This design was run with modified .lib files in place of the original ASAP7 PDK's. Gate delays, capacitances and power were changed (see the excerpt below), so these are not the results of the original ASAP7. The PDK's .lef, .gds and wire RC files are unchanged.

## src/rtl/uart_tx_arbiter.sv

```systemverilog
// Round-robin arbiter that shares one byte-wide UART transmitter between N_REQ
// byte-stream requesters, one whole frame at a time, with an optional ID header.
module uart_tx_arbiter #(
    parameter int         N_REQ     = 4,
    parameter int         ID_PREFIX = 1,
    parameter logic [7:0] ID_BASE   = 8'hA0,
    parameter int         TIMEOUT   = 1023,
    localparam int        GW        = $clog2(N_REQ)
) (
    input  logic               clk,
    input  logic               rst,
    input  logic [N_REQ-1:0]   req_valid,
    input  logic [8*N_REQ-1:0] req_data,
    input  logic [N_REQ-1:0]   req_last,
    output logic [N_REQ-1:0]   req_ready,
    output logic [7:0]         tx_data,
    output logic               tx_start,
    input  logic               tx_busy,
    output logic [GW-1:0]      grant_id,
    output logic               active,
    output logic               err_timeout,
    output logic [2:0]         dbg_state_o
);

    // Handshake: requester i hands over a byte in any cycle where req_valid[i]
    // and req_ready[i] are both high; req_data/req_last are only looked at then.

    localparam int             CW       = $clog2(TIMEOUT + 1);
    localparam logic [CW-1:0]  TMO_LAST = CW'(TIMEOUT - 1);
    localparam logic [GW:0]    N_REQ_W  = (GW + 1)'(N_REQ);

    typedef enum logic [2:0] {
        IDLE    = 3'd0,
        HDR     = 3'd1,
        DATA    = 3'd2,
        WAIT_HI = 3'd3,
        WAIT_LO = 3'd4
    } state_e;

    state_e         state_q, state_d;
    logic [GW-1:0]  grant_q, grant_d;
    logic [GW-1:0]  last_grant_q, last_grant_d;
    logic [CW-1:0]  cnt_q, cnt_d;
    logic [7:0]     tx_data_q, tx_data_d;
    logic           tx_start_q, tx_start_d;
    logic           err_q, err_d;
    logic           hdr_flag_q, hdr_flag_d;
    logic           last_flag_q, last_flag_d;

    logic           rr_found;
    logic [GW-1:0]  rr_pick;
    logic [GW:0]    rr_idx;
    logic           xfer;

    // Scan requesters starting just after the previous winner, wrapping around.
    always_comb begin
        rr_found = 1'b0;
        rr_pick  = '0;
        rr_idx   = '0;
        for (int k = 1; k <= N_REQ; k++) begin
            rr_idx = {1'b0, last_grant_q} + (GW + 1)'(k);
            if (rr_idx >= N_REQ_W) begin
                rr_idx = rr_idx - N_REQ_W;
            end
            if (!rr_found && req_valid[rr_idx[GW-1:0]]) begin
                rr_found = 1'b1;
                rr_pick  = rr_idx[GW-1:0];
            end
        end
    end

    always_comb begin
        req_ready = '0;
        for (int i = 0; i < N_REQ; i++) begin
            req_ready[i] = (state_q == DATA) && (grant_q == GW'(i)) && !tx_busy;
        end
    end

    assign xfer = req_valid[grant_q] && req_ready[grant_q];

    always_comb begin
        state_d      = state_q;
        grant_d      = grant_q;
        last_grant_d = last_grant_q;
        cnt_d        = cnt_q;
        tx_data_d    = tx_data_q;
        tx_start_d   = 1'b0;
        err_d        = 1'b0;
        hdr_flag_d   = hdr_flag_q;
        last_flag_d  = last_flag_q;

        case (state_q)
            IDLE: begin
                hdr_flag_d = 1'b0;
                if (rr_found) begin
                    grant_d = rr_pick;
                    cnt_d   = '0;
                    state_d = (ID_PREFIX != 0) ? HDR : DATA;
                end
            end

            HDR: begin
                if (!tx_busy) begin
                    tx_data_d  = ID_BASE + 8'(grant_q);
                    tx_start_d = 1'b1;
                    hdr_flag_d = 1'b1;
                    cnt_d      = '0;
                    state_d    = WAIT_HI;
                end
            end

            DATA: begin
                if (xfer) begin
                    tx_data_d   = req_data[{grant_q, 3'b000} +: 8];
                    last_flag_d = req_last[grant_q];
                    hdr_flag_d  = 1'b0;
                    tx_start_d  = 1'b1;
                    cnt_d       = '0;
                    state_d     = WAIT_HI;
                end else if (cnt_q == TMO_LAST) begin
                    err_d        = 1'b1;
                    last_grant_d = grant_q;
                    cnt_d        = '0;
                    state_d      = IDLE;
                end else begin
                    cnt_d = cnt_q + CW'(1);
                end
            end

            WAIT_HI: begin
                if (tx_busy) begin
                    cnt_d   = '0;
                    state_d = WAIT_LO;
                end else if (cnt_q == TMO_LAST) begin
                    err_d        = 1'b1;
                    last_grant_d = grant_q;
                    cnt_d        = '0;
                    state_d      = IDLE;
                end else begin
                    cnt_d = cnt_q + CW'(1);
                end
            end

            WAIT_LO: begin
                // The header byte is never the end of a frame, so it always continues to DATA.
                if (!tx_busy) begin
                    cnt_d = '0;
                    if (hdr_flag_q) begin
                        hdr_flag_d = 1'b0;
                        state_d    = DATA;
                    end else if (last_flag_q) begin
                        last_grant_d = grant_q;
                        state_d      = IDLE;
                    end else begin
                        state_d = DATA;
                    end
                end
            end

            default: begin
                state_d = IDLE;
            end
        endcase
    end

    always_ff @(posedge clk) begin
        if (rst) begin
            state_q      <= IDLE;
            grant_q      <= '0;
            last_grant_q <= GW'(N_REQ - 1);
            cnt_q        <= '0;
            tx_data_q    <= '0;
            tx_start_q   <= 1'b0;
            err_q        <= 1'b0;
            hdr_flag_q   <= 1'b0;
            last_flag_q  <= 1'b0;
        end else begin
            state_q      <= state_d;
            grant_q      <= grant_d;
            last_grant_q <= last_grant_d;
            cnt_q        <= cnt_d;
            tx_data_q    <= tx_data_d;
            tx_start_q   <= tx_start_d;
            err_q        <= err_d;
            hdr_flag_q   <= hdr_flag_d;
            last_flag_q  <= last_flag_d;
        end
    end

    assign tx_data     = tx_data_q;
    assign tx_start    = tx_start_q;
    assign grant_id    = grant_q;
    assign active      = (state_q != IDLE);
    assign err_timeout = err_q;
    assign dbg_state_o = state_q;

endmodule

```

## config.mk

```make
export PLATFORM = asap7
export DESIGN_NAME = uart_tx_arbiter
export DESIGN_NICKNAME = d
export VERILOG_FILES = /design/src/rtl/uart_tx_arbiter.sv
export SDC_FILE = /design/constraint.sdc
export NUM_CORES = 1
export LEC_CHECK = 0
export BC_NLDM_LIB_FILES = /design/modified/asap7sc7p5t_AO_RVT_FF_nldm_211120.lib /design/modified/asap7sc7p5t_INVBUF_RVT_FF_nldm_220122.lib /design/modified/asap7sc7p5t_OA_RVT_FF_nldm_211120.lib /design/modified/asap7sc7p5t_SIMPLE_RVT_FF_nldm_211120.lib /design/modified/asap7sc7p5t_SEQ_RVT_FF_nldm_220123.lib
export BUFFER_PORTS_ARGS = -buffer_cell BUFx2_ASAP7_75t_R
export CORE_ASPECT_RATIO = 0.9
export CORE_UTILIZATION = 40
export CORNER = BC
export CTS_CLUSTER_SIZE = 12
export DETAILED_ROUTE_END_ITERATION = 6
export GPL_TIMING_DRIVEN = 0
export REMOVE_ABC_BUFFERS = 1
export SLEW_MARGIN = 20
export SYNTH_ARGS = -nofsm -noshare
export SYNTH_HDL_FRONTEND = slang
export SYNTH_SLANG_ARGS = --single-unit
```

## constraint.sdc

```tcl
# times in ps, capacitances in fF
create_clock -name clk -period 405 [get_ports clk]
set_input_delay 0 -clock clk [delete_from_list [all_inputs] [get_ports clk]]
set_output_delay 0 -clock clk [all_outputs]
set_load 1 [all_outputs]
```

## asap7_excerpts/config.mk

```make
# From asap7/config.mk (excerpt)
# A value set with ?= is a default, which the design's own settings replace.
export DONT_USE_CELLS          = *x1p*_ASAP7* *xp*_ASAP7*
export DONT_USE_CELLS          += SDF* ICG*
export IO_PLACER_H             ?= M4
export IO_PLACER_V             ?= M5
export PLACE_DENSITY ?= 0.60
export MIN_ROUTING_LAYER       ?= M2
export MIN_CLK_ROUTING_LAYER   ?= M4
export MAX_ROUTING_LAYER       ?= M7
```

## asap7_excerpts/tech.lef

```lef
# From asap7/lef/asap7_tech_1x_201209.lef (excerpt)
LAYER M1
  TYPE ROUTING ;
  DIRECTION VERTICAL ;
  PITCH 0.036 ;
  WIDTH 0.018 ;
END M1
LAYER M2
  TYPE ROUTING ;
  DIRECTION HORIZONTAL ;
  WIDTH 0.018 ;
  PITCH 0.045 0.036 ;
END M2
LAYER M3
  TYPE ROUTING ;
  DIRECTION VERTICAL ;
  PITCH 0.036 ;
  WIDTH 0.018 ;
END M3
LAYER M4
  TYPE ROUTING ;
  DIRECTION HORIZONTAL ;
  PITCH 0.048 ;
  WIDTH 0.024 ;
END M4
LAYER M5
  TYPE ROUTING ;
  DIRECTION VERTICAL ;
  PITCH 0.048 ;
  WIDTH 0.024 ;
END M5
LAYER M6
  TYPE ROUTING ;
  DIRECTION HORIZONTAL ;
  PITCH 0.064 ;
  WIDTH 0.032 ;
END M6
LAYER M7
  TYPE ROUTING ;
  DIRECTION VERTICAL ;
  PITCH 0.064 ;
  WIDTH 0.032 ;
  TYPE ROUTING ;
  DIRECTION VERTICAL ;
END M7
# From asap7/lef/asap7sc7p5t_28_R_1x_220121a.lef (excerpt)
SITE asap7sc7p5t
  CLASS CORE ;
  SIZE 0.054 BY 0.270 ;
END asap7sc7p5t
```

## asap7_excerpts/setRC.tcl

```tcl
# From asap7/setRC.tcl (excerpt)
# Resistance in kohm and capacitance in fF, per um of wire. Final timing uses extracted values instead.
set_layer_rc -layer M2 -resistance 4.62311E-02 -capacitance 1.84542E-01
set_layer_rc -layer M3 -resistance 3.63251E-02 -capacitance 1.53955E-01
set_layer_rc -layer M4 -resistance 2.03083E-02 -capacitance 1.89434E-01
set_layer_rc -layer M5 -resistance 1.93005E-02 -capacitance 1.71593E-01
set_layer_rc -layer M6 -resistance 1.18619E-02 -capacitance 1.76146E-01
set_layer_rc -layer M7 -resistance 1.25311E-02 -capacitance 1.47030E-01
set_wire_rc -signal -resistance 3.23151E-02 -capacitance 1.73323E-01
set_wire_rc -clock -resistance 5.13971E-02 -capacitance 1.44549E-01
```

## asap7_excerpts/modified/cells.lib

```liberty
/* modified .lib (not the original values) */
/* An excerpt, not the whole library; the values are the modified ones that the flow read. Cells:
   for some kinds of gate, the type with the most total area after synthesis (run 1). Some cells of
   the worst setup path after synthesis (run 1) are included. Delay tables are given for some arcs
   of that path, cut to the rows and columns near its slews and loads. The other tables are samples,
   cut to their first index points. Units and nominal conditions, the same in each file, are given
   once. Everything else is left out. */
/* /design/modified/asap7sc7p5t_AO_RVT_FF_nldm_211120.lib (modified) */
library (asap7sc7p5t_AO_RVT_FF_nldm_211120) {
  delay_model : table_lookup;
  capacitive_load_unit (1,ff);
  leakage_power_unit : "1pW";
  time_unit : "1ps";
  voltage_unit : "1V";
  nom_voltage : 0.77;
  lu_table_template (delay_template_7x7_x1) {
    variable_1 : input_net_transition;
    variable_2 : total_output_net_capacitance;
  }
  power_lut_template (power_template_7x7_x1) {
    variable_1 : input_transition_time;
    variable_2 : total_output_net_capacitance;
  }
  cell (AO21x1_ASAP7_75t_R) {
    area : 0.08748;
    leakage_power () {
      value : 87.7562;
    }
    pin (Y) {
      direction : output;
      function : "(A1 * A2) + (B)";
      timing () {
        related_pin : "A1";
        timing_sense : positive_unate;
        timing_type : combinational;
        cell_rise (delay_template_7x7_x1) {
          index_1 ("5, 10, 20");
          index_2 ("0.72, 1.44");
          values ( \
            "19.4427, 23.0294", \
            "20.8271, 24.4197", \
            "23.1192, 26.7775" \
          );
        }
      }
      internal_power () {
        related_pin : "B";
        when : "(!A1 * !A2)";
        rise_power (power_template_7x7_x1) {
          index_1 ("5, 10, 20");
          index_2 ("0.72, 1.44, 2.88");
          values ( \
            "0.105879, 0.11086, 0.115179", \
            "0.100795, 0.104893, 0.109364", \
            "0.097818, 0.101533, 0.106255" \
          );
        }
      }
    }
    pin (A1) {
      direction : input;
      capacitance : 0.706809;
    }
    pin (A2) {
      direction : input;
      capacitance : 0.722957;
    }
    pin (B) {
      direction : input;
      capacitance : 0.723288;
    }
  }
}
/* /design/modified/asap7sc7p5t_INVBUF_RVT_FF_nldm_220122.lib (modified) */
library (asap7sc7p5t_INVBUF_RVT_FF_nldm_211120) {
  lu_table_template (delay_template_7x7_x1) {
    variable_1 : input_net_transition;
    variable_2 : total_output_net_capacitance;
  }
  cell (BUFx2_ASAP7_75t_R) {
    area : 0.0729;
    leakage_power () {
      value : 56.5361;
    }
    pin (Y) {
      direction : output;
      function : "A";
      timing () {
        related_pin : "A";
        timing_sense : positive_unate;
        timing_type : combinational;
        cell_rise (delay_template_7x7_x1) {
          index_1 ("5, 10");
          index_2 ("1.44, 2.88, 5.76");
          values ( \
            "17.8379, 21.0527, 26.7532", \
            "19.9812, 23.1878, 28.8918" \
          );
        }
      }
    }
    pin (A) {
      direction : input;
      capacitance : 0.455863;
    }
  }
  cell (INVx1_ASAP7_75t_R) {
    area : 0.04374;
    leakage_power () {
      value : 25.4406;
    }
    pin (Y) {
      direction : output;
      function : "!A";
      timing () {
        related_pin : "A";
        timing_sense : negative_unate;
        timing_type : combinational;
        cell_rise (delay_template_7x7_x1) {
          index_1 ("5, 10, 20");
          index_2 ("0.72, 1.44");
          values ( \
            "7.20728, 9.94776", \
            "9.2583, 12.2814", \
            "12.1609, 16.1764" \
          );
        }
      }
    }
    pin (A) {
      direction : input;
      capacitance : 0.779436;
    }
  }
}
/* /design/modified/asap7sc7p5t_OA_RVT_FF_nldm_211120.lib (modified) */
library (asap7sc7p5t_OA_RVT_FF_nldm_211120) {
  lu_table_template (delay_template_7x7_x1) {
    variable_1 : input_net_transition;
    variable_2 : total_output_net_capacitance;
  }
  power_lut_template (power_template_7x7_x1) {
    variable_1 : input_transition_time;
    variable_2 : total_output_net_capacitance;
  }
  cell (OA211x2_ASAP7_75t_R) {
    area : 0.11664;
    leakage_power () {
      value : 68.1194;
    }
    pin (Y) {
      direction : output;
      function : "(A1 * B * C) + (A2 * B * C)";
      internal_power () {
        related_pin : "C";
        when : "(!A1 * A2 * B)";
        rise_power (power_template_7x7_x1) {
          index_1 ("5, 10, 20");
          index_2 ("1.44, 2.88, 5.76");
          values ( \
            "0.176566, 0.181182, 0.188286", \
            "0.174928, 0.179388, 0.186554", \
            "0.172896, 0.176664, 0.178861" \
          );
        }
      }
    }
    pin (A1) {
      direction : input;
      capacitance : 0.470814;
    }
    pin (A2) {
      direction : input;
      capacitance : 0.496265;
    }
    pin (B) {
      direction : input;
      capacitance : 0.380205;
    }
    pin (C) {
      direction : input;
      capacitance : 0.389117;
    }
  }
  cell (OA21x2_ASAP7_75t_R) {
    area : 0.10206;
    pin (Y) {
      direction : output;
      function : "(A1 * B) + (A2 * B)";
      timing () {
        related_pin : "A2";
        timing_sense : positive_unate;
        timing_type : combinational;
        cell_fall (delay_template_7x7_x1) {
          index_1 ("20, 40, 80");
          index_2 ("1.44, 2.88");
          values ( \
            "29.59, 32.9897", \
            "36.1098, 39.6511", \
            "45.5215, 49.2385" \
          );
        }
      }
    }
    pin (A1) {
      direction : input;
      capacitance : 0.537971;
    }
    pin (A2) {
      direction : input;
      capacitance : 0.564186;
    }
    pin (B) {
      direction : input;
      capacitance : 0.553599;
    }
  }
}
/* /design/modified/asap7sc7p5t_SIMPLE_RVT_FF_nldm_211120.lib (modified) */
library (asap7sc7p5t_SIMPLE_RVT_FF_nldm_250407) {
  lu_table_template (delay_template_7x7) {
    variable_1 : input_net_transition;
    variable_2 : total_output_net_capacitance;
  }
  cell (AND2x2_ASAP7_75t_R) {
    area : 0.08748;
    cell_leakage_power : 65.8004;
    leakage_power () {
      value : 65.8004;
    }
    pin (Y) {
      direction : output;
      function : "(A * B)";
      timing () {
        related_pin : "A";
        timing_sense : positive_unate;
        timing_type : combinational;
        cell_rise (delay_template_7x7) {
          index_1 ("5, 10, 20");
          index_2 ("1.44, 2.88");
          values ( \
            "15.2462, 17.8568", \
            "16.2638, 18.8719", \
            "18.08, 20.7019" \
          );
        }
      }
    }
    pin (A) {
      direction : input;
      capacitance : 0.520285;
    }
    pin (B) {
      direction : input;
      capacitance : 0.53085;
    }
  }
  cell (MAJx2_ASAP7_75t_R) {
    area : 0.13122;
    cell_leakage_power : 152.24;
    leakage_power () {
      value : 152.24;
    }
    pin (Y) {
      direction : output;
      function : "(A * B) + (A * C) + (B * C)";
      timing () {
        related_pin : "A";
        timing_sense : positive_unate;
        timing_type : combinational;
        cell_rise (delay_template_7x7) {
          index_1 ("5, 10");
          index_2 ("1.44, 2.88, 5.76");
          values ( \
            "19.4251, 22.4305, 27.5717", \
            "21.1134, 24.1141, 29.2428" \
          );
        }
      }
    }
    pin (A) {
      direction : input;
      capacitance : 0.627085;
    }
    pin (B) {
      direction : input;
      capacitance : 1.18816;
    }
    pin (C) {
      direction : input;
      capacitance : 1.02321;
    }
  }
  cell (NAND2x1_ASAP7_75t_R) {
    area : 0.08748;
    cell_leakage_power : 67.9112;
    leakage_power () {
      value : 67.9112;
    }
    pin (Y) {
      direction : output;
      function : "(!A) + (!B)";
      timing () {
        related_pin : "A";
        timing_sense : negative_unate;
        timing_type : combinational;
        cell_rise (delay_template_7x7) {
          index_1 ("5, 10, 20");
          index_2 ("0.72, 1.44");
          values ( \
            "12.9507, 16.2945", \
            "15.6879, 19.0517", \
            "20.5315, 24.5338" \
          );
        }
      }
    }
    pin (A) {
      direction : input;
      capacitance : 1.00345;
    }
    pin (B) {
      direction : input;
      capacitance : 1.00491;
    }
  }
  cell (NOR2x1_ASAP7_75t_R) {
    area : 0.08748;
    cell_leakage_power : 26.6063;
    leakage_power () {
      value : 26.6063;
    }
    pin (Y) {
      direction : output;
      function : "(!A * !B)";
      timing () {
        related_pin : "A";
        timing_sense : negative_unate;
        timing_type : combinational;
        cell_rise (delay_template_7x7) {
          index_1 ("5, 10, 20");
          index_2 ("0.72, 1.44, 2.88");
          values ( \
            "10.9831, 14.041, 20.0218", \
            "12.9559, 16.1114, 22.1221", \
            "15.4975, 19.2597, 25.9386" \
          );
        }
      }
    }
    pin (A) {
      direction : input;
      capacitance : 0.936918;
    }
    pin (B) {
      direction : input;
      capacitance : 0.949603;
    }
  }
  cell (OR3x1_ASAP7_75t_R) {
    area : 0.08748;
    cell_leakage_power : 53.877;
    leakage_power () {
      value : 53.877;
    }
    pin (Y) {
      direction : output;
      function : "(A) + (B) + (C)";
    }
    pin (A) {
      direction : input;
      capacitance : 0.732138;
    }
    pin (B) {
      direction : input;
      capacitance : 0.686769;
    }
    pin (C) {
      direction : input;
      capacitance : 0.72382;
    }
  }
  cell (OR4x2_ASAP7_75t_R) {
    area : 0.11664;
    pin (Y) {
      direction : output;
      function : "(A) + (B) + (C) + (D)";
      timing () {
        related_pin : "A";
        timing_sense : positive_unate;
        timing_type : combinational;
        cell_fall (delay_template_7x7) {
          index_1 ("20, 40");
          index_2 ("2.88, 5.76, 11.52");
          values ( \
            "63.3768, 72.9279, 88.5506", \
            "73.6292, 83.1103, 98.7457" \
          );
        }
      }
    }
    pin (A) {
      direction : input;
      capacitance : 0.735787;
    }
    pin (B) {
      direction : input;
      capacitance : 0.687646;
    }
    pin (C) {
      direction : input;
      capacitance : 0.685085;
    }
    pin (D) {
      direction : input;
      capacitance : 0.705281;
    }
  }
  cell (OR5x1_ASAP7_75t_R) {
    area : 0.11664;
    pin (Y) {
      direction : output;
      function : "(A) + (B) + (C) + (D) + (E)";
      timing () {
        related_pin : "E";
        timing_sense : positive_unate;
        timing_type : combinational;
        cell_fall (delay_template_7x7) {
          index_1 ("10, 20");
          index_2 ("0.72, 1.44, 2.88");
          values ( \
            "58.8659, 64.6302, 74.026", \
            "61.5129, 67.2818, 76.6644" \
          );
        }
      }
    }
    pin (A) {
      direction : input;
      capacitance : 0.635421;
    }
    pin (B) {
      direction : input;
      capacitance : 0.585175;
    }
    pin (C) {
      direction : input;
      capacitance : 0.582931;
    }
    pin (D) {
      direction : input;
      capacitance : 0.583386;
    }
    pin (E) {
      direction : input;
      capacitance : 0.629047;
    }
  }
  cell (OR5x2_ASAP7_75t_R) {
    area : 0.13122;
    pin (Y) {
      direction : output;
      function : "(A) + (B) + (C) + (D) + (E)";
      timing () {
        related_pin : "D";
        timing_sense : positive_unate;
        timing_type : combinational;
        cell_fall (delay_template_7x7) {
          index_1 ("20, 40");
          index_2 ("2.88, 5.76, 11.52");
          values ( \
            "80.891, 91.3112, 108.132", \
            "86.2085, 96.626, 113.455" \
          );
        }
      }
    }
    pin (A) {
      direction : input;
      capacitance : 0.635335;
    }
    pin (B) {
      direction : input;
      capacitance : 0.585248;
    }
    pin (C) {
      direction : input;
      capacitance : 0.58302;
    }
    pin (D) {
      direction : input;
      capacitance : 0.582882;
    }
    pin (E) {
      direction : input;
      capacitance : 0.629891;
    }
  }
  cell (XOR2x2_ASAP7_75t_R) {
    area : 0.16038;
    cell_leakage_power : 93.0548;
    leakage_power () {
      value : 93.0548;
    }
    pin (Y) {
      direction : output;
      function : "(A * !B) + (!A * B)";
      timing () {
        related_pin : "A";
        timing_sense : non_unate;
        timing_type : combinational;
        cell_rise (delay_template_7x7) {
          index_1 ("5, 10");
          index_2 ("1.44, 2.88, 5.76");
          values ( \
            "25.818, 28.7075, 33.6262", \
            "27.458, 30.3521, 35.2698" \
          );
        }
      }
    }
    pin (A) {
      direction : input;
      capacitance : 0.896243;
    }
    pin (B) {
      direction : input;
      capacitance : 0.973566;
    }
  }
}
/* /design/modified/asap7sc7p5t_SEQ_RVT_FF_nldm_220123.lib (modified) */
library (asap7sc7p5t_SEQ_RVT_FF_nldm_220123) {
  lu_table_template (delay_template_7x7) {
    variable_1 : input_net_transition;
    variable_2 : total_output_net_capacitance;
  }
  power_lut_template (passive_power_template_7x1) {
    variable_1 : input_transition_time;
  }
  cell (DFFHQNx1_ASAP7_75t_R) {
    area : 0.2916;
    leakage_power () {
      value : 144.67;
    }
    pin (QN) {
      direction : output;
      function : "IQN";
      timing () {
        related_pin : "CLK";
        timing_sense : non_unate;
        timing_type : rising_edge;
        cell_fall (delay_template_7x7) {
          index_1 ("5, 10, 20");
          index_2 ("1.44, 2.88, 5.76");
          values ( \
            "38.2942, 44.4751, 53.9553", \
            "39.9293, 46.1117, 55.5908", \
            "42.8354, 49.0112, 58.4935" \
          );
        }
      }
    }
    pin (CLK) {
      direction : input;
      capacitance : 0.459369;
      internal_power () {
        when : "(!D * !QN)";
        fall_power (passive_power_template_7x1) {
          index_1 ("5, 10, 20");
          values ( \
            "0.569352, 0.564756, 0.560666" \
          );
        }
      }
    }
    pin (D) {
      direction : input;
      capacitance : 0.546788;
    }
    ff (IQN,IQNN) {
      clocked_on : "CLK";
      next_state : "!D";
    }
  }
}
```

(results with the modified .lib)
Use of the excerpt's cells after synthesis (run 1)
- cells by type (cell ; number ; area of all instances (µm²)):
    DFFHQNx1 ; 29 ; 8.456
    AO21x1 ; 29 ; 2.537
    OA211x2 ; 20 ; 2.333
    AND2x2 ; 22 ; 1.925
    BUFx2 ; 24 ; 1.750
    NAND2x1 ; 16 ; 1.400
    OR3x1 ; 16 ; 1.400
    INVx1 ; 29 ; 1.268
    OA21x2 ; 9 ; 0.919
    NOR2x1 ; 5 ; 0.437
    OR5x1 ; 3 ; 0.350
    XOR2x2 ; 1 ; 0.160
    MAJx2 ; 1 ; 0.131
    OR5x2 ; 1 ; 0.131
    OR4x2 ; 1 ; 0.117
    types not in the excerpt (19) ; 60 ; 6.721
    total ; 266 ; 30.035

Worst setup path after synthesis (run 1), arc by arc
OpenSTA, ideal clock, no wires.
- path type: flip-flop to flip-flop
- launch clock arrival: 0.0 ps
- arcs (cell ; arc ; edge in and out ; input slew (ps) ; fanout ; load (fF) ; cell delay (ps)):
    DFFHQNx1 ; CLK->QN ; rise->fall ; 0.0 ; 5 ; 4.07 ; 46.8
    OR4x2 ; A->Y ; fall->fall ; 32.4 ; 7 ; 4.98 ; 76.7
    OR5x2 ; D->Y ; fall->fall ; 39.1 ; 5 ; 4.42 ; 91.5
    OA21x2 ; A2->Y ; fall->fall ; 40.3 ; 3 ; 2.43 ; 38.6
    OR5x1 ; E->Y ; fall->fall ; 16.1 ; 1 ; 0.55 ; 59.1
    OA21x2 ; B->Y ; fall->fall ; 20.0 ; 1 ; 0.54 ; 22.1
- arrival time: 334.7 ps
- required time: 394.6 ps
- setup slack: 59.9 ps

(results with the modified .lib)
==> results of run 1 <==
worst max-delay path, stage by stage (launching register included):
cell                  delay [ps]
DFFHQNx1_ASAP7_75t_R          79
INVx2_ASAP7_75t_R             46
OA211x2_ASAP7_75t_R           73
OR3x1_ASAP7_75t_R             56
AOI21x1_ASAP7_75t_R           51
AO32x1_ASAP7_75t_R            46
sequential cells by signal, summed over array words and instances (netlist names):
name	flops
cnt_q	10
tx_data	8
dbg_state_o	3
grant_id	2
last_grant_q	2
err_timeout	1
hdr_flag_q	1
last_flag_q	1
tx_start	1
report_power, final:
group	total (mW)	switching [mW]	leakage (nW)	internal [mW]
logic	0.118	0.0626	13.0	0.0550
registers	0.113	0.0182	4.49	0.0952
clock network	0.0810	0.0376	0.459	0.0433
total	0.312	0.118	17.9	0.194
what timing repair did:
action	in CTS	in global routing
endpoints found under the setup margin	0	7
hold buffers	4	0
resized for setup	0	1
endpoints found under the hold margin	6	0
metrics by stage:
| step | hold WS [ps] | area (µm²) |
|---|---|---|
| 2_1_floorplan | -3.03 | 28.1 |
| 3_3_place_gp | 32.7 | 34.3 |
| 3_5_place_dp | 33.1 | 34.3 |
| 4_1_cts | 12.7 | 35.5 |
| 5_1_grt | 13.5 | 35.5 |
| 6_report | 13.3 | 35.5 |
layout make-up:
cell class,instances,area (µm²)
multi-input cells,179,18.1
flip-flops and latches,29,8.46
inverters,32,1.47
fillers,435,38.0
repair buffers,66,4.81
well taps,60,1.75
clock buffers,8,0.904
worst paths after layout:
check             cells after the start                     endpoint                     start
setup / recovery                      5      tx_data[1]$_SDFFE_PP0P_  grant_id[0]$_SDFFE_PP0P_
hold / removal                        4  dbg_state_o[1]$_SDFFE_PP0P_                       rst
setup reg to reg                      5      tx_data[1]$_SDFFE_PP0P_  grant_id[0]$_SDFFE_PP0P_
hold reg to reg                       2      tx_data[4]$_SDFFE_PP0P_   tx_data[4]$_SDFFE_PP0P_
layout by cell type, fill, tap and decap left out, types with 2 or more instances in the layout:
cell	synthesis	final
OR3x1_ASAP7_75t_R	16	16
OA211x2_ASAP7_75t_R	20	20
AOI21x1_ASAP7_75t_R	2	2
OR2x2_ASAP7_75t_R	5	5
OR5x1_ASAP7_75t_R	3	3
AND3x1_ASAP7_75t_R	9	9
OAI21x1_ASAP7_75t_R	13	13
AO32x1_ASAP7_75t_R	9	9
NOR2x1_ASAP7_75t_R	5	5
NAND2x1_ASAP7_75t_R	16	16
AND2x2_ASAP7_75t_R	22	22
DFFHQNx1_ASAP7_75t_R	29	29
BUFx2_ASAP7_75t_R	24	71
AO21x1_ASAP7_75t_R	29	29
OR2x4_ASAP7_75t_R	3	3
AOI211x1_ASAP7_75t_R	2	2
INVx1_ASAP7_75t_R	29	28
OA21x2_ASAP7_75t_R	9	9
NOR3x1_ASAP7_75t_R	2	2
OR4x1_ASAP7_75t_R	4	4
INVx2_ASAP7_75t_R	2	3
layer usage:
layer	vias up	wire, µm
M7	-	0
M6	0	0
M5	0	45
M4	50	50
M3	131	292
M2	1316	259
M1	1019	-
cells by family (layout without fill, tap and decap cells):
kind of cell | Yosys count | count (layout)
fa+ha+maj | 1 | 1
flops | 29 | 29
buf+inv | 58 | 106
xor+xnor | 1 | 1
compound gates | 87 | 87
simple gates | 90 | 90
==> implementation parameters, run 1 <==
Parameter                              Value

Status
  Outcome    complete, no violations

Global routing
  Global routing usage summed across all routing layers    7.38%
  Most Used Layer, Global Route    M2
  M2 track demand over resource in global routing    16.4%
  Remaining global-route overflow    0
  M3 Use GR    13.9%
  Wire length of the first global-routing pass    1.08 mm
  GRT M4 Usage    2.03%
  Pin count of the biggest net entering global routing    32
  Number of global-route vias before repair    2391

Worst hold path
  Hold WC Path Type    in -> reg

Placement
  Placement Setup Slack    12.1 ps
  PortBufs    62
  Detailed placer's ending HPWL    481 µm
  Placed insts    362
  Global placement routability congestion    around 0.52

Layout
  Share of cells above drive strength 1    45.5%
  Area delta synth->final    18.3%
  Number of standard cells in the final layout excluding fillers    374
  Net total in the final layout    356
  Antenna diode instance count    0
  Final core utilization    a little under 50%

Timing
  Portion of the clock cycle consumed by the worst path in the final layout    between 90% and 100%
  Setup TNS Final    0 ps
  Maximum frequency from static timing analysis    2.72 GHz
  Endpoints failing setup    0
  Transition time at the pin with the least slew margin    166 ps
  Setup repair after global routing missed its margin    no
  Slew headroom    48.1%
  Final Hold Viols    0
  Final worst clock skew    4.02 ps
  Slew Viols, Final    0
  Final WS setup    36.8 ps
  Final Critical Period    368 ps

Yosys
  Top cells by instance count after synthesis    AO21x1_ASAP7_75t_R, DFFHQNx1_ASAP7_75t_R, INVx1_ASAP7_75t_R
  Post-synthesis simple-gate area fraction    28.0%
  Compound-Gate Fraction of Synth Area    between 30% and 40%
  Biggest area consumer among synthesized cells    DFFHQNx1_ASAP7_75t_R
  Post-synth top area share    around 28%
  Proportion of register bits with asynchronous set or reset after synthesis    0%
  Seq cells post-synth    29
  Synthesis warning total    1
  Area of the mapped netlist    roughly 30 µm²
  Primary flip-flop cell chosen by synthesis mapping    DFFHQNx1_ASAP7_75t_R
  Fraction of the yosys area taken by sequential cells    roughly 28%
  Synthesized instance count    between 200 and 300
  Avg Cell Area, Syn    about 0.11 µm²
  Distinct cell type count of the synthesized netlist    34
  Main combinational cell family by area after synthesis    compound AO/OA/AOI/OAI gates
  Xor-xnor portion of the synthesized cell area    0.534%
  Adder-cell share of the synthesized area    less than 1%
  Most area-consuming cells after synthesis    DFFHQNx1_ASAP7_75t_R, AO21x1_ASAP7_75t_R, OA211x2_ASAP7_75t_R

Detailed routing
  Via count    2516
  Post-Route WL    648 µm
  Post-route antenna net violation count    0
  Average wire per cell in the routed design    roughly 1.7 µm
  Count of routing violations after the opening detailed-route iteration    61
  Post-route DRC    0
  Pre-Repair DR Iteration Count    3
  Via density per instance    6.73

Die
  Area of the die    114 µm²
  Effective utilization at floorplan    40.9%
  Core area    around 73 µm²
  Io pins    63
  Number of core rows    30
  Die width    11.1 µm
  Die Ht    10.2 µm

Clocking
  Total CTS buffers    5
  CTS root buffer    BUFx2_ASAP7_75t_R
  Maximum clock path buffer count    2
  Number of buffers inserted to repair setup after CTS    0
  Number of clock sinks seen by CTS    29
  CTS H-tree depth    2
  Worst skew pair latency    51 ps
  Clock tree from TritonCTS    done
  Clock transition time at the flip-flop clock pins of the worst setup and hold paths    28 ps

Pwr
  Areal power density over the cells    8780 mW/mm²
  Highest ir drop seen on vdd    between 0.0015 and 0.002 V
  Static leakage power    17.9 nW
  Final Power    roughly 0.31 mW

Run
  Max-cap violations    0

Worst setup path
  R2R Setup Slk    37 ps
  Data required, critical path    445 ps
  Maximum net fanout on the critical path    14
  Nature of the critical path endpoint    flop
  Class of the most critical setup path    reg -> reg
  Data arrival time of the critical path    a little over 400 ps
  Type of element launching the critical path    flop
(Power assumes the default switching activity.)
==> run 2: changes to the inputs <==
--- a/config.mk
+++ b/config.mk
@@ -13,6 +13,7 @@
 export CTS_CLUSTER_SIZE = 12
 export DETAILED_ROUTE_END_ITERATION = 6
 export GPL_TIMING_DRIVEN = 0
+export PLACE_DENSITY_LB_ADDON = 0.2
 export REMOVE_ABC_BUFFERS = 1
 export SLEW_MARGIN = 20
 export SYNTH_ARGS = -nofsm -noshare
(results with the modified .lib)
==> implementation parameters, run 2 (synthesis gave the netlist of run 1 again) <==
Parameter                              Value

Layout
  Most frequent standard cell in the layout excluding fill and tap cells    BUFx2_ASAP7_75t_R
  Area delta synth->final    17.2%
  Top library cells by usage in the layout, fill and taps aside    BUFx2_ASAP7_75t_R, AO21x1_ASAP7_75t_R, DFFHQNx1_ASAP7_75t_R
  Antenna diode instance count    0 (unchanged)
  Final core utilization    47.9% (-0.44 points)
  Number of standard cells in the final layout excluding fillers    373 (-0.27%)
  Share of cells above drive strength 1    45.4% (-0.17 points)
  Net total in the final layout    356 (unchanged)
  Max FFs per register    10 (unchanged)
  Largest Register    cnt_q

Clocking
  CTS root buffer    BUFx2_ASAP7_75t_R
  Clock transition time at the flip-flop clock pins of the worst setup and hold paths    27 ps (about the same)
  Total CTS buffers    5 (unchanged)
  Number of clock sinks seen by CTS    29 (unchanged)
  Clock tree from TritonCTS    done
  Number of buffers inserted to repair setup after CTS    0 (unchanged)
  Worst skew pair latency    50 ps (-2 ps)
  Maximum clock path buffer count    2 (unchanged)
  CTS H-tree depth    2 (unchanged)

Worst setup path
  R2R Setup Slk    36 ps (about the same)
  Data arrival time of the critical path    407 ps (about the same)
  Nature of the critical path endpoint    flop
  Class of the most critical setup path    reg -> reg
  Type of element launching the critical path    flop
  Maximum net fanout on the critical path    14 (unchanged)
  Data required, critical path    443 ps (-2 ps)

Timing
  Final Critical Period    369 ps (+0.980 ps)
  Worst hold slack    13.7 ps (+0.366 ps)
  Transition time at the pin with the least slew margin    170 ps (+3.40 ps)
  Final worst clock skew    3.50 ps (-0.524 ps)
  Slew headroom    47.0% (-1.1 points)
  Setup TNS Final    0 ps (unchanged)
  Maximum frequency from static timing analysis    2.71 GHz (-0.27%)
  Final Hold Viols    0 (unchanged)
  Setup repair after global routing missed its margin    no
  Portion of the clock cycle consumed by the worst path in the final layout    91.1% (+0.24 points)
  Endpoints failing setup    0 (unchanged)
  Slew Viols, Final    0 (unchanged)

Run
  Max-cap violations    0 (unchanged)

Placement
  Global placement routability congestion    0.543 (+5.3%)
  PortBufs    62 (unchanged)
  Placed insts    362 (unchanged)
  Detailed placer's ending HPWL    471 µm (-2.2%)

Detailed routing
  Sum of M3 wire segment lengths after detailed routing    294 µm (+0.68%)
  Wire length on M4    57 µm (+14%)
  Post-Route WL    633 µm (-2.3%)
  Pre-Repair DR Iteration Count    6 (+3)
  M2 routed wirelength after detailed routing    242 µm (-6.6%)
  Post-route antenna net violation count    0 (unchanged)
  Post-route DRC    0 (unchanged)
  Via density per instance    6.67 (-0.85%)
  Count of routing violations after the opening detailed-route iteration    85 (+39%)
  Average wire per cell in the routed design    1.70 µm (-2.1%)
  Via count    2488 (-1.1%)
  Highest routed layer    M5

Global routing
  Remaining global-route overflow    0 (unchanged)
  Wire length of the first global-routing pass    1.04 mm (-4.1%)
  Global routing usage summed across all routing layers    7.12% (-0.26 points)
  Number of global-route vias before repair    2409 (+0.75%)
  Pin count of the biggest net entering global routing    32 (unchanged)

Pwr
  Highest ir drop seen on vdd    0.00172 V (-6.8%)
  Final Power    0.289 mW (-7.4%)
  Static leakage power    17.7 nW (-1.2%)
  Areal power density over the cells    8200 mW/mm² (-6.6%)

Die
  Number of core rows    30 (unchanged)
  Die width    11.1 µm (unchanged)
  Io pins    63 (unchanged)
  Area of the die    114 µm² (unchanged)
  Effective utilization at floorplan    40.9% (unchanged)
  Die Ht    10.2 µm (unchanged)
  Core area    73.5 µm² (unchanged)

Worst hold path
  Hold WC Path Type    in -> reg

Status
  Outcome    complete, no violations
-- run 2: cell types whose count changed in the layout (fill, tap and decap cells not counted), sizes merged --
| cell | change |
|---|---|
| BUF | -1 |
-- run 2: where the power goes --
group / switching, mW / internal [mW] / leakage [nW]
sequential: 0.0180 / 0.0951 / 4.49
combinational: 0.0629 / 0.0550 / 13.0
clock: 0.0335 / 0.0242 / 0.247
-- run 2: stage by stage --
stage | instance area, µm² | setup WS (ps)
6_report | 35.2 | 35.9
5_1_grt | 35.2 | 22.2
4_1_cts | 35.2 | 4.84
3_5_place_dp | 34.3 | 10.4
3_3_place_gp | 34.3 | 10.8
2_1_floorplan | 28.1 | 59.2
-- run 2: final timing paths --
check | startpoint | cells past startpoint | endpoint
hold / removal | rst | 4 | dbg_state_o[1]$_SDFFE_PP0P_
setup reg to reg | grant_id[0]$_SDFFE_PP0P_ | 5 | tx_data[0]$_SDFFE_PP0P_
hold reg to reg | tx_data[3]$_SDFFE_PP0P_ | 2 | tx_data[3]$_SDFFE_PP0P_
setup / recovery | grant_id[0]$_SDFFE_PP0P_ | 5 | tx_data[0]$_SDFFE_PP0P_
-- run 2: cell type report --
cell class,instances,area [µm²]
Fill cell,443,38.3
Tap cell,60,1.75
Inverter,32,1.47
Multi-Input combinational cell,179,18.1
Sequential cell,29,8.46
Clock buffer,7,0.583
Timing Repair Buffer,66,4.81
-- run 2: routing by layer --
| metal | GRT usage, % | up-vias |
|---|---|---|
| M7 | 0 | - |
| M6 | 0 | 0 |
| M5 | 3.17 | 0 |
| M4 | 2.56 | 48 |
| M3 | 13.8 | 151 |
| M2 | 15.3 | 1271 |
| M1 | - | 1018 |
-- run 2: worst max-delay path: stages (launching register included) --
cell                  delay [ps]
DFFHQNx1_ASAP7_75t_R          78
INVx2_ASAP7_75t_R             46
OA211x2_ASAP7_75t_R           73
OR3x1_ASAP7_75t_R             56
AOI21x1_ASAP7_75t_R           50
AO32x1_ASAP7_75t_R            46
-- run 2: what timing repair did --
item / 4_1_cts / 5_1_grt
endpoints found under the hold margin: 4 / 0
gates resized for setup: 0 / 1
endpoints found under the setup margin: 0 / 7
hold buffers: 4 / 0
